==> src/rtl/sram_ctrl_pkg.sv <==
// Shared sizing and FSM state encoding for the SRAM write-port scheduler.
package sram_ctrl_pkg;

  localparam int SETS   = 128;
  localparam int BANKS  = 8;
  localparam int DATA_W = 32;
  localparam int SET_W  = $clog2(SETS);
  localparam int BANK_W = $clog2(BANKS);

  typedef enum logic [1:0] {
    INIT   = 2'd0,
    IDLE   = 2'd1,
    REFILL = 2'd2
  } state_t;

endpackage

==> src/rtl/sram_wport_mux.sv <==
// Registered write-port stage: places one word into its bank slot and builds the one-hot mask.
module sram_wport_mux
  import sram_ctrl_pkg::*;
(
  input  logic                    clock,
  input  logic                    reset,
  input  logic                    issue,
  input  logic                    sweep,
  input  logic [BANK_W-1:0]       slot,
  input  logic [SET_W-1:0]        set,
  input  logic [DATA_W-1:0]       word,
  output logic                    w_en,
  output logic [SET_W-1:0]        w_addr,
  output logic [BANKS*DATA_W-1:0] w_data,
  output logic [BANKS-1:0]        w_mask
);

  logic [BANKS*DATA_W-1:0] placed;

  // NOTE: a default on every comb output before the partial-select write keeps this latch-free.
  always_comb begin
    placed = '0;
    placed[slot*DATA_W +: DATA_W] = word;
  end

  // NOTE: sequential state is updated with <= only, so every register samples pre-edge values.
  always_ff @(posedge clock or posedge reset) begin
    if (reset) begin
      w_en   <= 1'b0;
      w_addr <= '0;
      w_data <= '0;
      w_mask <= '0;
    end else if (issue) begin
      w_en   <= 1'b1;
      w_addr <= set;
      w_mask <= sweep ? {BANKS{1'b1}} : (BANKS'(1) << slot);
      w_data <= sweep ? '0 : placed;
    end else begin
      // Address and data hold; only enable and mask are meaningful when idle.
      w_en   <= 1'b0;
      w_mask <= '0;
    end
  end

endmodule

==> src/rtl/sram_wport_sched.sv <==
// Write-port owner: post-reset clear sweep, then refill-over-store arbitration with store slip.
module sram_wport_sched
  import sram_ctrl_pkg::*;
(
  input  logic                    clock,
  input  logic                    reset,
  output logic                    init_done,
  input  logic                    refill_req_valid,
  output logic                    refill_req_ready,
  input  logic [SET_W-1:0]        refill_req_set,
  input  logic                    refill_beat_valid,
  output logic                    refill_beat_ready,
  input  logic [DATA_W-1:0]       refill_beat_data,
  output logic                    refill_done,
  input  logic                    st_valid,
  output logic                    st_ready,
  input  logic [SET_W-1:0]        st_set,
  input  logic [BANK_W-1:0]       st_bank,
  input  logic [DATA_W-1:0]       st_data,
  input  logic [SET_W-1:0]        sram_r_addr,
  output logic                    sram_w_en,
  output logic [SET_W-1:0]        sram_w_addr,
  output logic [BANKS*DATA_W-1:0] sram_w_data,
  output logic [BANKS-1:0]        sram_w_maskOH,
  output logic                    rd_hazard
);

  state_t              state;
  logic [SET_W-1:0]    sweep_cnt;
  logic [BANK_W-1:0]   beat_cnt;
  logic [SET_W-1:0]    refill_set;

  logic                issue;
  logic                sweep;
  logic [BANK_W-1:0]   slot;
  logic [SET_W-1:0]    set;
  logic [DATA_W-1:0]   word;
  logic                rq_fire;
  logic                beat_fire;
  logic                st_fire;

  always_comb begin
    issue             = 1'b0;
    sweep             = 1'b0;
    slot              = '0;
    set               = '0;
    word              = '0;
    rq_fire           = 1'b0;
    beat_fire         = 1'b0;
    st_fire           = 1'b0;
    refill_req_ready  = 1'b0;
    refill_beat_ready = 1'b0;
    st_ready          = 1'b0;
    case (state)
      INIT: begin
        issue = 1'b1;
        sweep = 1'b1;
        set   = sweep_cnt;
      end
      IDLE: begin
        refill_req_ready = 1'b1;
        st_ready         = !refill_req_valid;
        rq_fire          = refill_req_valid;
        st_fire          = st_valid && st_ready;
      end
      REFILL: begin
        refill_beat_ready = 1'b1;
        // A store slips into beat gaps unless it targets the line being refilled.
        st_ready          = !refill_beat_valid && (st_set != refill_set);
        beat_fire         = refill_beat_valid;
        st_fire           = st_valid && st_ready;
      end
      default: ;
    endcase
    if (beat_fire) begin
      issue = 1'b1;
      slot  = beat_cnt;
      set   = refill_set;
      word  = refill_beat_data;
    end else if (st_fire) begin
      issue = 1'b1;
      slot  = st_bank;
      set   = st_set;
      word  = st_data;
    end
  end

  always_ff @(posedge clock or posedge reset) begin
    if (reset) begin
      state       <= INIT;
      sweep_cnt   <= '0;
      beat_cnt    <= '0;
      refill_set  <= '0;
      init_done   <= 1'b0;
      refill_done <= 1'b0;
    end else begin
      refill_done <= beat_fire && (beat_cnt == BANK_W'(BANKS-1));
      case (state)
        INIT: begin
          sweep_cnt <= sweep_cnt + 1'b1;
          if (sweep_cnt == SET_W'(SETS-1)) begin
            state     <= IDLE;
            init_done <= 1'b1;
          end
        end
        IDLE: begin
          if (rq_fire) begin
            state      <= REFILL;
            refill_set <= refill_req_set;
            beat_cnt   <= '0;
          end
        end
        REFILL: begin
          if (beat_fire) begin
            beat_cnt <= beat_cnt + 1'b1;
            if (beat_cnt == BANK_W'(BANKS-1)) state <= IDLE;
          end
        end
        default: state <= INIT;
      endcase
    end
  end

  sram_wport_mux u_mux (
    .clock  (clock),
    .reset  (reset),
    .issue  (issue),
    .sweep  (sweep),
    .slot   (slot),
    .set    (set),
    .word   (word),
    .w_en   (sram_w_en),
    .w_addr (sram_w_addr),
    .w_data (sram_w_data),
    .w_mask (sram_w_maskOH)
  );

  assign rd_hazard = sram_w_en && (sram_r_addr == sram_w_addr);

endmodule

==> config.mk <==
export PLATFORM = asap7
export DESIGN_NAME = sram_wport_sched
export DESIGN_NICKNAME = d
export VERILOG_FILES = /design/src/rtl/sram_ctrl_pkg.sv /design/src/rtl/sram_wport_mux.sv /design/src/rtl/sram_wport_sched.sv
export SDC_FILE = /design/constraint.sdc
export NUM_CORES = 1
export LEC_CHECK = 0
export BUFFER_PORTS_ARGS = -buffer_cell BUFx4_ASAP7_75t_R
export CORE_MARGIN = 2.5
export CORE_UTILIZATION = 56
export CORNER = BC
export CTS_BUF_LIST = BUFx8_ASAP7_75t_R
export DETAILED_ROUTE_END_ITERATION = 6
export PLACE_DENSITY = 0.85
export SLEW_MARGIN = 20
export SYNTH_ARGS = -nofsm -noshare
export SYNTH_HDL_FRONTEND = slang
export SYNTH_SLANG_ARGS = --single-unit
==> constraint.sdc <==
# times in ps, capacitances in fF
create_clock -name clock -period 790 [get_ports clock]
set_input_delay 118.5 -clock clock [delete_from_list [all_inputs] [get_ports clock]]
set_output_delay 118.5 -clock clock [all_outputs]
set_load 3 [all_outputs]
== Yosys cells after proc, flatten, opt, wreduce, memory -nomap -nowiden ==
Index checks and enable logic that the tools add are counted.

* Input port bits: 93
* Output and inout port bits: 278
* Register bits: 293

* Shifts and indexed selects: 3
* Reduce and logical (&&, ||, !) cells: 13
* Muxes and demuxes: 28
* $add $sub $neg: 3
* Bitwise logic cells: 1
* Equality and inequality tests: 10

{| class="wikitable"
|+ Operators by type and width
! kind !! number
|-
| 256-bit AND || 1
|-
| 256-bit two-way mux || 1
|-
| 32-bit by 34-bit variable shift with 256-bit output, first input constant || 1
|-
| 32-bit by 34-bit variable part select with 256-bit output || 1
|-
| 32-bit two-way mux || 2
|-
| 8-bit negation with 34-bit output || 1
|-
| 7-bit two-way mux || 3
|-
| 8-bit two-way mux || 2
|-
| 3-bit two-way mux || 4
|-
| 1-bit two-way mux || 8
|-
| 2-bit two-way mux || 4
|-
| 2-bit inequality test, second input constant || 4
|-
| 1-bit by 3-bit << shifter with 8-bit output, first input constant || 1
|-
| 7-bit by 1-bit adder with 7-bit output, second input constant || 1
|-
| 7-bit equality test || 1
|-
| 7-bit equality test, second input constant || 1
|-
| 7-bit inequality test || 1
|-
| 2-bit one-hot mux with 3 select lines || 1
|-
| 3-bit one-hot mux with 2 select lines || 1
|-
| 1-bit logical AND || 5
|-
| 1-bit one-hot mux with 2 select lines || 2
|-
| 2-bit AND reduction || 2
|-
| 4-bit AND reduction || 1
|-
| 3-bit by 1-bit adder with 3-bit output, second input constant || 1
|-
| 7 further kinds || 8
|}

== Depth between registers and ports, before layout ==
Gate-level depths: netlist of the first run.

* Depth after elaboration: 10
* Depth in mapped cells: 11
* Gate-level depth less buffers: 6

== By module ==
Synthesis of the first run repeated with hierarchy kept, for this count alone.

* Cells, all modules: 1,176
* Area, all modules: 195.197 um^2

{| class="wikitable"
|+ Modules (own cells, without submodules)
! module !! area each (um^2) !! cells each !! sequential area each (um^2) !! times used
|-
| sram_wport_mux || 170.848 || 1,002 || 103.110 || 1
|-
| sram_wport_sched || 24.349 || 174 || 7.961 || 1
|}

== Worst setup path before layout of the first run ==
No wires, ideal clock.

* Path kind: input -> register
* From: in st_set[0]
* To: reg u_mux.w_data[137]
* Path slack: 465.2 ps
* Setup time: 15.7 ps
* Stages: 10
* Data required time: 774.3 ps
* Data arrival time: 309.2 ps
* Buffers on the path: 4
* Cell sequence: XOR2x2 -> NAND2x1 -> OR5x1 -> BUFx3 -> AND2x4 -> BUFx6f -> AO221x1 -> BUFx2 -> BUFx3 -> OAI22x1

* Word-level cells in the longest chain between the ends: 10
* Elaborated cells on any way between the ends: 15
* Classes of those cells: 1 x add/sub; 1 x eq/ne; 2 x shift; 8 x mux; 1 x bitwise; 2 x reduce/logical

{| class="wikitable"
|+ RTL lines
! element !! RTL line !! text
|-
| start: declaration || sram_wport_sched.sv:17 || <nowiki>input logic [SET_W-1:0] st_set,</nowiki>
|-
| 7-bit inequality test * || sram_wport_sched.sv:69 || <nowiki>st_ready = !refill_beat_valid && (st_set != refill_set);</nowiki>
|-
| 1-bit logical AND * || sram_wport_sched.sv:69 ||
|-
| 1-bit logical AND * || sram_wport_sched.sv:71 || <nowiki>st_fire = st_valid && st_ready;</nowiki>
|-
| 1-bit one-hot mux with 2 select lines * || sram_wport_sched.sv:54 || <nowiki>case (state)</nowiki>
|-
| 3-bit two-way mux || sram_wport_sched.sv:80 || <nowiki>end else if (st_fire) begin</nowiki>
|-
| 3-bit two-way mux || sram_wport_sched.sv:75 || <nowiki>if (beat_fire) begin</nowiki>
|-
| 8-bit negation with 34-bit output || sram_wport_mux.sv:23 || <nowiki>placed[slot*DATA_W +: DATA_W] = word;</nowiki>
|-
| 32-bit by 34-bit variable part select with 256-bit output / 32-bit by 34-bit variable shift with 256-bit output (equally long branches) || sram_wport_mux.sv:23 ||
|-
| 256-bit AND (no line) || -- ||
|-
| 256-bit two-way mux || sram_wport_mux.sv:37 || <nowiki>w_data <= sweep ? '0 : placed;</nowiki>
|-
| end signal: assignment || sram_wport_mux.sv:37 ||
|-
| end: declaration || sram_wport_mux.sv:14 || <nowiki>output logic [BANKS*DATA_W-1:0] w_data,</nowiki>
|}

Mark *: on every way between the ends. The rest lies on a longest branch, timed or not.
A chain may end at the register's enable or synchronous reset.

== Worst setup path in the final report of the first run ==
* From: in st_set[0]
* To: reg u_mux.w_data[75]

Same word-level chain as after synthesis.

==> results.json, run 1 <==
{
  "grt.overflow.total": 0,
  "share_of_synthesized_area_occupied_by_flip_flops_and_latches_pct": 59.5,
  "post_cts.resized_instances": 0,
  "synth_comb_area_leader": "compound AO/OA/AOI/OAI gates",
  "setup.worst_path.class": "in2reg",
  "leakage_nw": 122,
  "hpwlAfterDp_mm": 4.23,
  "synthSimpleGateAreaFrac_pct": 2.67,
  "netlist_instances": 1148,
  "maxCapViolations": 0,
  "cpMaxStageDelayCell": "OR5x1",
  "timing.reg2reg.setup_slack_ps": 300,
  "power.total_uw": 798,
  "worst_slew_margin_rel_pct": 24.9,
  "rsz0062_at_grt": "false",
  "timing.setup.tns_ps": 0,
  "synth_largest_type_area_fraction_pct": 59.5,
  "postRouteAntennaNets": 0,
  "holdCritPathClass": "reg2reg",
  "crit_fanout": 40,
  "fp.coreArea_sq_um": 324,
  "num-fill-cells": 1468,
  "area.growth.synth_to_final_pct": 30.2,
  "routed-via-count": 15400,
  "reg2reg_from": "state[1]",
  "worst_setup_path_endpoint": "u_mux.w_data[75]",
  "grt_pass1_wl_mm": 8.33,
  "asyncSetResetFlopFracSynth_pct": 100,
  "maxSlewViolCount": 0,
  "pin_count": 371,
  "cts.hold.buffers_added": 0,
  "yosysUniqueCellTypes": 34,
  "fin_crit_share_pct": 64.1,
  "globalRouteTotalUtil_pct": 12.5,
  "first_global_vias": 13100,
  "worstSetupStartpoint": "st_set[0]",
  "gp_congestion": 0.593,
  "cts_setup_buffers": 0,
  "setup.worst_path.start_class": "input port",
  "worst-endpoint-arrival_ps": 560,
  "nets_final": 1845,
  "clockRootBuffer": "BUFx8",
  "final_routed_wirelength_mm": 5.86,
  "worstSkewPairLatency_ps": 62,
  "layout-drive-gt1-share_pct": 27.4,
  "floorplan.initialDensity_pct": 57.5,
  "timing.critical_path.cells": "BUFx4 > XOR2x2 > NAND2x1 > OR5x1 > AND2x4 > AO32x1 > BUFx3 > AO32x1",
  "design.die.area_sq_um": 541,
  "run_status": "completed",
  "period_needed_ps": 506,
  "pwr_density_cell_nw_per_um2": 3290,
  "wl_per_cell_microns": 3.08,
  "drcViolationCount": 0,
  "die_h_microns": 23.3,
  "hold-worst-slack_ps": 38.1,
  "detail_route.iter0.violations": 615,
  "dp.cells": 1844,
  "synth_area_leaders": "DFFASRHQNx1, AO32x1, INVx1",
  "dr.pass1.iters": 4,
  "max_clock_freq_mhz": 1970,
  "cts_h_tree_lvls": 2,
  "clk_pin_slew_ps": 12,
  "numPortBuffers": 370,
  "total_clock_sinks": 293,
  "vdd_drop_max_mv": 1.26,
  "timing.reg2reg.worst_path_depth": 7,
  "synth_area_sq_um": 187,
  "synth_top_area_cell": "DFFASRHQNx1",
  "synth_fa_ha_area_share_pct": 0,
  "synth.ff_latch_count": 293,
  "die_x_microns": 23.3,
  "cts_tree": "built",
  "clock_path_buffers": 3,
  "crit_path_end_kind": "flip-flop",
  "placedInstanceArea_sq_um": 234,
  "synth-main-ff-cell": "DFFASRHQNx1",
  "finalSetupViolCount": 0,
  "critical_path_required_ps": 843,
  "antenna_cells_inserted": 0,
  "design_area_sq_um": 243,
  "final-instance-count-excl-fill": 1904,
  "final.setup_skew_ps": 4.42,
  "tritoncts.num_buffers": 34,
  "num_rows": 66,
  "avg_cell_area_syn_sq_um": 0.163,
  "crit_reg_reg_endpoint": "u_mux.w_data[74]",
  "synth-xor-area-share_pct": 1.90,
  "yosys_warnings": 1,
  "slew_at_the_pin_with_the_worst_max_slew_slack_ps": 240,
  "finalHoldViolCount": 0,
  "worst_path_largest_cell_delay_ps": 95,
  "synth_compound_gate_area_share_pct": 24.4,
  "vias_per_cell": 8.07,
  "cpMostUsedCell": "AO32x1",
  "pin_count_of_the_biggest_net_entering_global_routing": 225
}
[synth_stat cells, drive strengths merged, types with 4 or more instances]
cell       instances
INV              297
DFFASRHQN        293
XOR2              19
NAND2             18
AO32             262
AO21              13
OR3                7
OAI21              4
OAI22             34
AND2              13
BUF              107
AOI22             33
OA21               9
OA222              5
AOI21              7
[metal layers]
metal  routed length, microns  up-vias  global-route usage, %
M3                       2610     1904                   23.0
M5                        433        6                   5.25
M6                         13        0                  0.273
M2                       1600     8148                   25.5
M1                          -     4996                      -
M7                          0        -                      0
M4                       1210      308                   8.03
[worst min path at each step]
stage | startpoint | to | slack, ps | cells after the start
floorplan | init_done | init_done | 36 | 1
global placement | init_done | init_done | 37 | 1
detailed placement | init_done | init_done | 38 | 1
CTS | init_done | init_done | 38 | 1
global route | init_done | init_done | 40 | 1
finish | init_done | init_done | 38 | 1
[worst max-delay path: cells and delay by family]
family                 cells  cell delay [ps]
AND/OR/NAND/NOR            3              161
AO/OA/AOI/OAI              2              124
buffers and inverters      2               56
XOR/XNOR                   1               26
[metrics by stage]
| stage | setup slack [ps] | util (%) |
|---|---|---|
| after detailed placement | 266 | 72.1 |
| after global routing | 293 | 74.9 |
| after CTS | 327 | 74.5 |
| final | 284 | 74.9 |
| after floorplan | 112 | - |
| after global placement | 268 | 72.0 |
[registers in the layout, indices dropped and copies added (netlist names)]
signal and flops:
beat_cnt 3, init_done 1, refill_done 1, refill_set 7, state 2, sweep_cnt 7, u_mux.w_addr 7, u_mux.w_data 256
u_mux.w_en 1, u_mux.w_mask 8
[layout by cell type, fill, tap and decap left out, types with 3 or more instances in the layout]
cell and n:
AOI22x1 33, AOI21x1 7, INVx2 4, NAND2x1 18, OAI21x1 4, OR2x2 3, BUFx8 41, AO221x1 3
DFFASRHQNx1 293, AND2x2 12, XNOR2x2 3, INVx1 306, AO21x1 13, BUFx6f 4, OAI22x1 34, BUFx3 5
TIEHIx1 293, XOR2x2 18, BUFx16f 4, OA21x2 9, AND4x1 3, OR3x1 7, AO32x1 262, BUFx4 370
OA222x2 5
[cells by family after synthesis]
family / count (synthesis)
compound gates: 374
xor+xnor: 22
buf+inv: 404
flops: 293
other cells: 1
simple gates: 54
[cell type report]
cell class                      instances  area, sq um  area share [%]
Sequential cell                       293          111            45.7
Multi-Input combinational cell        450         54.1            22.3
Timing Repair Buffer                  383         40.1            16.5
Inverter                              297         13.1            5.38
Tie cell                              293         12.8            5.28
Clock buffer                           41         7.17            2.95
Tap cell                              132         3.85            1.59
Clock inverter                         15        0.700           0.288
[power breakdown]
part	total (mW)	switching, mW	internal (mW)
logic	0.0521	0.0336	0.0184
registers	0.314	0	0.314
clock network	0.432	0.194	0.238
Note: power is estimated with default switching activity, not from simulation.
==> run 2: changes to the inputs <==
Clock period 790 ps to 520 ps, I/O delays scaled along.
==> results.json, run 2 (synthesized netlist as in run 1, its figures left out) <==
{
  "design.die.area_sq_um": 541,
  "final_routed_wirelength_mm": 5.83,
  "cts.hold.buffers_added": 0,
  "final.setup_skew_ps": 6.09,
  "dr.pass1.iters": 4,
  "die_h_microns": 23.3,
  "die_x_microns": 23.3,
  "cpMostUsedCell": "AO32x1",
  "vias_per_cell": 8.04,
  "nets_final": 1850,
  "critical_path_required_ps": 575,
  "period_needed_ps": 416,
  "layout-drive-gt1-share_pct": 28.2,
  "crit_fanout": 66,
  "clk_pin_slew_ps": 12,
  "cts_tree": "built",
  "setup.worst_path.class": "reg2reg",
  "detail_route.iter0.violations": 780,
  "floorplan.initialDensity_pct": 57.5,
  "fin_crit_share_pct": 80.0,
  "grt_pass1_wl_mm": 8.39,
  "final-instance-count-excl-fill": 1915,
  "hpwlAfterDp_mm": 4.22,
  "total_clock_sinks": 293,
  "globalRouteTotalUtil_pct": 12.5,
  "timing.reg2reg.setup_slack_ps": 104,
  "worst_slew_margin_rel_pct": 33.0,
  "worst_path_largest_cell_delay_ps": 66,
  "routed-via-count": 15400,
  "cpMaxStageDelayCell": "OR5x1",
  "holdCritPathClass": "in2async",
  "dp.cells": 1850,
  "pwr_density_cell_nw_per_um2": 5220,
  "clock_path_buffers": 3,
  "pin_count_of_the_biggest_net_entering_global_routing": 225,
  "numPortBuffers": 370,
  "setup.worst_path.start_class": "flip-flop",
  "largest_register": "u_mux.w_data",
  "final.setup.worst_slack_ps": 104,
  "maxSlewViolCount": 0,
  "pre_cts_slack_ps": 113,
  "drcViolationCount": 0,
  "cts_h_tree_lvls": 2,
  "largest_register_ff_count": 256,
  "first_global_vias": 13400,
  "timing.reg2reg.worst_path_depth": 7,
  "timing.setup.tns_ps": 0,
  "leakage_nw": 123,
  "maxCapViolations": 0,
  "worst-endpoint-arrival_ps": 471,
  "pin_count": 371,
  "postRouteAntennaNets": 0,
  "vdd_drop_max_mv": 1.64,
  "num_rows": 66,
  "finalHoldViolCount": 0,
  "tritoncts.num_buffers": 35,
  "wl_per_cell_microns": 3.04,
  "worstSkewPairLatency_ps": 63,
  "gp_congestion": 0.606,
  "run_status": "completed",
  "grt.overflow.total": 0,
  "clockRootBuffer": "BUFx8",
  "rsz0062_at_grt": "false",
  "slew_at_the_pin_with_the_worst_max_slew_slack_ps": 214,
  "area.growth.synth_to_final_pct": 30.8,
  "crit_path_end_kind": "flip-flop",
  "timing.critical_path.cells": "XOR2x2 > NAND2x1 > OR5x1 > AND2x4 > AO32x1 > BUFx3 > AO32x1",
  "finalSetupViolCount": 0,
  "antenna_cells_inserted": 0,
  "max_clock_freq_mhz": 2400,
  "cts_setup_buffers": 0,
  "fp.coreArea_sq_um": 324,
  "layout.cells.most_common_list": "BUFx4, INVx1, DFFASRHQNx1, TIEHIx1, AO32x1",
  "post_cts.resized_instances": 0,
  "layout_top_registers": "u_mux.w_data x256, u_mux.w_mask x8",
  "layout_commonest_cell": "BUFx4"
}
[run 2: cell count changes in the layout (fill, tap and decap cells not counted), sizes merged]
cell,previous run,this run
BUF,424,433
INV,312,314
[run 2: final timing paths]
path,start,to
min,reset,u_mux.w_data[231]
max reg2reg,refill_set[2],u_mux.w_data[45]
max in group asynchronous,reset,u_mux.w_data[217]
min in group clock,st_data[23],u_mux.w_data[151]
max,refill_set[2],u_mux.w_data[45]
min reg2reg,u_mux.w_data[133],u_mux.w_data[133]
[run 2: critical path: cells and delay by family, from the launching register on]
family / cells / cell delay, ps
AOI/OAI and AO/OA: 2 / 84
and+or+nand+nor: 3 / 123
xor gates and xnor gates: 1 / 31
DFF: 1 / 53
buffers and inverters: 1 / 26
[run 2: layer usage]
metal	up-vias	share of wire (%)	GRT usage [%]	wire length [microns]
M1	5013	-	-	-
M2	8215	27	25.4	1560
M3	1875	46	23.8	2680
M4	290	21	7.74	1200
M5	0	6.7	4.71	392
M6	0	0	0	0
M7	-	0	0	0
[run 2: area by class of cell]
type	count	area [sq um]
sequential	293	111
fill	1539	80.3
multi-input combinational	450	54.1
timing repair buffer	387	40.0
inverter	297	13.1
tie	293	12.8
clock buffer	46	8.05
tap	132	3.85
clock inverter	17	0.977
[run 2: through the flow]
step | utilization, % | cell area [sq um] | total power [mW] | hold WS (ps)
floorplan | - | 199 | 0.529 | 35.9
global placement | 72.2 | 234 | 0.563 | 38.3
detailed placement | 72.2 | 234 | 0.564 | 38.5
CTS | 75.0 | 243 | 1.27 | 32.9
global route | 75.2 | 244 | 1.30 | 22.5
finish | 75.2 | 244 | 1.27 | 27.4
[run 2: report_power, final]
group / switching (mW) / leakage [nW] / internal (mW)
clock network: 0.311 / 7.54 / 0.408
registers: 0 / 29.7 / 0.477
logic: 0.0509 / 86.0 / 0.0265
==> run 3: changes to the inputs <==
Settings changed: ABC_AREA from default to 1, PLACE_DENSITY 0.85 to 0.84.
Clock period 520 ps to 400 ps, I/O delays scaled along.
==> results.json, run 3 <==
{
  "layout-drive-gt1-share_pct": 24.0,
  "postRouteAntennaNets": 0,
  "antenna_cells_inserted": 0,
  "avg_cell_area_syn_sq_um": 0.150,
  "area.growth.synth_to_final_pct": 30.2,
  "drcViolationCount": 0,
  "synth.ff_latch_count": 293,
  "worst_slew_margin_rel_pct": 43.4,
  "layout.cells.most_common_list": "BUFx4, INVx1, DFFASRHQNx1, TIEHIx1, NAND2x1",
  "worstSkewPairLatency_ps": 61,
  "first_global_vias": 13300,
  "worst_path_largest_cell_delay_ps": 63,
  "synth_largest_type_area_fraction_pct": 54.5,
  "placedInstanceArea_sq_um": 257,
  "hpwlAfterDp_mm": 4.25,
  "detail_route.iter0.violations": 360,
  "holdCritPathClass": "in2async",
  "leakage_nw": 137,
  "die_h_microns": 24.1,
  "hold-worst-slack_ps": 15.7,
  "synth_area_leaders": "DFFASRHQNx1, OAI21x1, NAND2x1",
  "crit_reg_reg_endpoint": "u_mux.w_data[87]",
  "cts_tree": "built",
  "post_cts.resized_instances": 0,
  "synth-main-ff-cell": "DFFASRHQNx1",
  "timing.setup.tns_ps": 0,
  "slew_at_the_pin_with_the_worst_max_slew_slack_ps": 181,
  "numPortBuffers": 370,
  "cpMaxStageDelayCell": "DFFASRHQNx1",
  "reg2reg_from": "state[0]",
  "finalHoldViolCount": 0,
  "cts.hold.buffers_added": 0,
  "clock_path_buffers": 3,
  "globalRouteTotalUtil_pct": 11.4,
  "dr.pass1.iters": 4,
  "max_clock_freq_mhz": 2810,
  "timing.reg2reg.setup_slack_ps": 44,
  "final_routed_wirelength_mm": 5.59,
  "num_rows": 69,
  "largest_register": "u_mux.w_data",
  "critical_path_required_ps": 444,
  "synth_top_area_cell": "DFFASRHQNx1",
  "asyncSetResetFlopFracSynth_pct": 100,
  "floorplan.initialDensity_pct": 57.6,
  "worst-endpoint-arrival_ps": 400,
  "most_used_standard_cells_in_the_synthesized_netlist": "INVx1, DFFASRHQNx1, NAND2x1, OAI21x1, BUFx2",
  "vdd_drop_max_mv": 2.16,
  "clk_pin_slew_ps": 11,
  "layout_top_registers": "u_mux.w_data x256, u_mux.w_mask x8",
  "nets_final": 2124,
  "yosys.cell_count.top_type": "INVx1",
  "timing.reg2reg.worst_path_depth": 10,
  "pwr_density_cell_nw_per_um2": 5900,
  "setup.worst_path.class": "reg2reg",
  "total_clock_sinks": 293,
  "synth_area_sq_um": 204,
  "wl_per_cell_microns": 2.56,
  "rsz0062_at_grt": "false",
  "pin_count_of_the_biggest_net_entering_global_routing": 111,
  "cp_num_buf_inv": 4,
  "routed-via-count": 14800,
  "category_of_cells_accounting_for_the_largest_share_of_critical_path_delay": "buffers and inverters",
  "maxCapViolations": 0,
  "crit_fanout": 21,
  "pin_count": 371,
  "gp_congestion": 0.588,
  "fp.coreArea_sq_um": 354,
  "die_x_microns": 24.1,
  "tritoncts.num_buffers": 35,
  "vias_per_cell": 6.77,
  "design_area_sq_um": 265,
  "grt_pass1_wl_mm": 8.30,
  "setup.worst_path.start_class": "flip-flop",
  "cts_setup_buffers": 0,
  "cts_h_tree_lvls": 2,
  "crit_path_end_kind": "flip-flop",
  "netlist_instances": 1360,
  "largest_register_ff_count": 256,
  "share_of_synthesized_area_occupied_by_flip_flops_and_latches_pct": 54.5,
  "design.die.area_sq_um": 580,
  "clockRootBuffer": "BUFx8",
  "fin_crit_share_pct": 89.0,
  "period_needed_ps": 356,
  "yosys_warnings": 1,
  "run_status": "completed",
  "yosysUniqueCellTypes": 32,
  "grt.overflow.total": 0,
  "maxSlewViolCount": 0,
  "layout_commonest_cell": "BUFx4",
  "finalSetupViolCount": 0,
  "final.setup_skew_ps": 3.69,
  "timing.critical_path.cells": "INVx2 > NOR2x2 > NAND2x2 > INVx1 > OAI21x1 > AOI21x1 > BUFx3 > BUFx3 > AOI22x1 > OAI21x1"
}
==> run 3: changes by cell type in the layout (fill, tap and decap cells not counted), sizes merged, moves of 6 or more <==
cell / previous run / this run
OAI22: 34 / 4
NOR2: 1 / 21
XOR2: 19 / 8
NAND3: 0 / 10
AND2: 13 / 3
AO32: 262 / 1
NAND2: 18 / 280
BUF: 433 / 446
AND3: 3 / 18
OAI21: 4 / 262
INV: 314 / 328
OR3: 7 / 1
==> run 3: how the worst max path moves through the flow <==
stage | to | start | slack [ps] | cells past startpoint
floorplan | beat_cnt[0] | reset | 64 | 1
global route | u_mux.w_data[23] | state[0] | 36 | 10
detailed placement | u_mux.w_data[90] | state[0] | 54 | 10
global placement | u_mux.w_data[90] | st_set[4] | 57 | 10
finish | u_mux.w_data[87] | state[0] | 44 | 10
CTS | u_mux.w_data[90] | state[0] | 48 | 10
==> run 3: cell families after synthesis <==
logic type | synth area share, %
compound gates | 19.7
buf+inv | 9.24
other cells | 0.0215
xor+xnor | 1.18
simple gates | 15.4
flops | 54.5
==> run 3: layout make-up <==
class                      instances  area (sq um)
clock buffer                      40          7.00
tie                              293          12.8
timing repair buffer             406          42.0
inverter                         312          13.8
fill                            1726          88.8
sequential                       293           111
clock inverter                    16         0.758
multi-input combinational        690          73.9
tap                              138          4.02
==> run 3: through the flow <==
step | utilization, % | std cells | power, mW | worst slack [ps]
2_1_floorplan | - | 1652 | 0.683 | 64.3
3_3_place_gp | 72.6 | 2130 | 0.729 | 56.6
3_5_place_dp | 72.6 | 2130 | 0.729 | 53.7
4_1_cts | 74.7 | 2186 | 1.56 | 48.5
5_1_grt | 74.9 | 2188 | 1.61 | 35.9
6_report | 74.9 | 2188 | 1.57 | 44.1
==> run 3: per-layer routing <==
| layer | vias to the layer above | wire, microns | track usage, % |
|---|---|---|---|
| M1 | 5182 | - | - |
| M5 | 0 | 300 | 3.45 |
| M6 | 0 | 0 | 0 |
| M2 | 8129 | 1700 | 23.4 |
| M4 | 243 | 995 | 7.53 |
| M3 | 1258 | 2600 | 21.9 |
| M7 | - | 0 | 0 |
==> run 3: worst register-to-register path, stage by stage, from the launching register on <==
cell and delay (ps):
DFFASRHQNx1 63, INVx2 16, NOR2x2 21, NAND2x2 11
INVx1 14, OAI21x1 11, AOI21x1 39, BUFx3 50
BUFx3 46, AOI22x1 45, OAI21x1 24
==> run 3: power breakdown <==
part / switching (mW) / internal [mW] / total, mW
Sequential: 0 / 0.616 / 0.616
Combinational: 0.0640 / 0.0383 / 0.102
Clock: 0.388 / 0.460 / 0.848
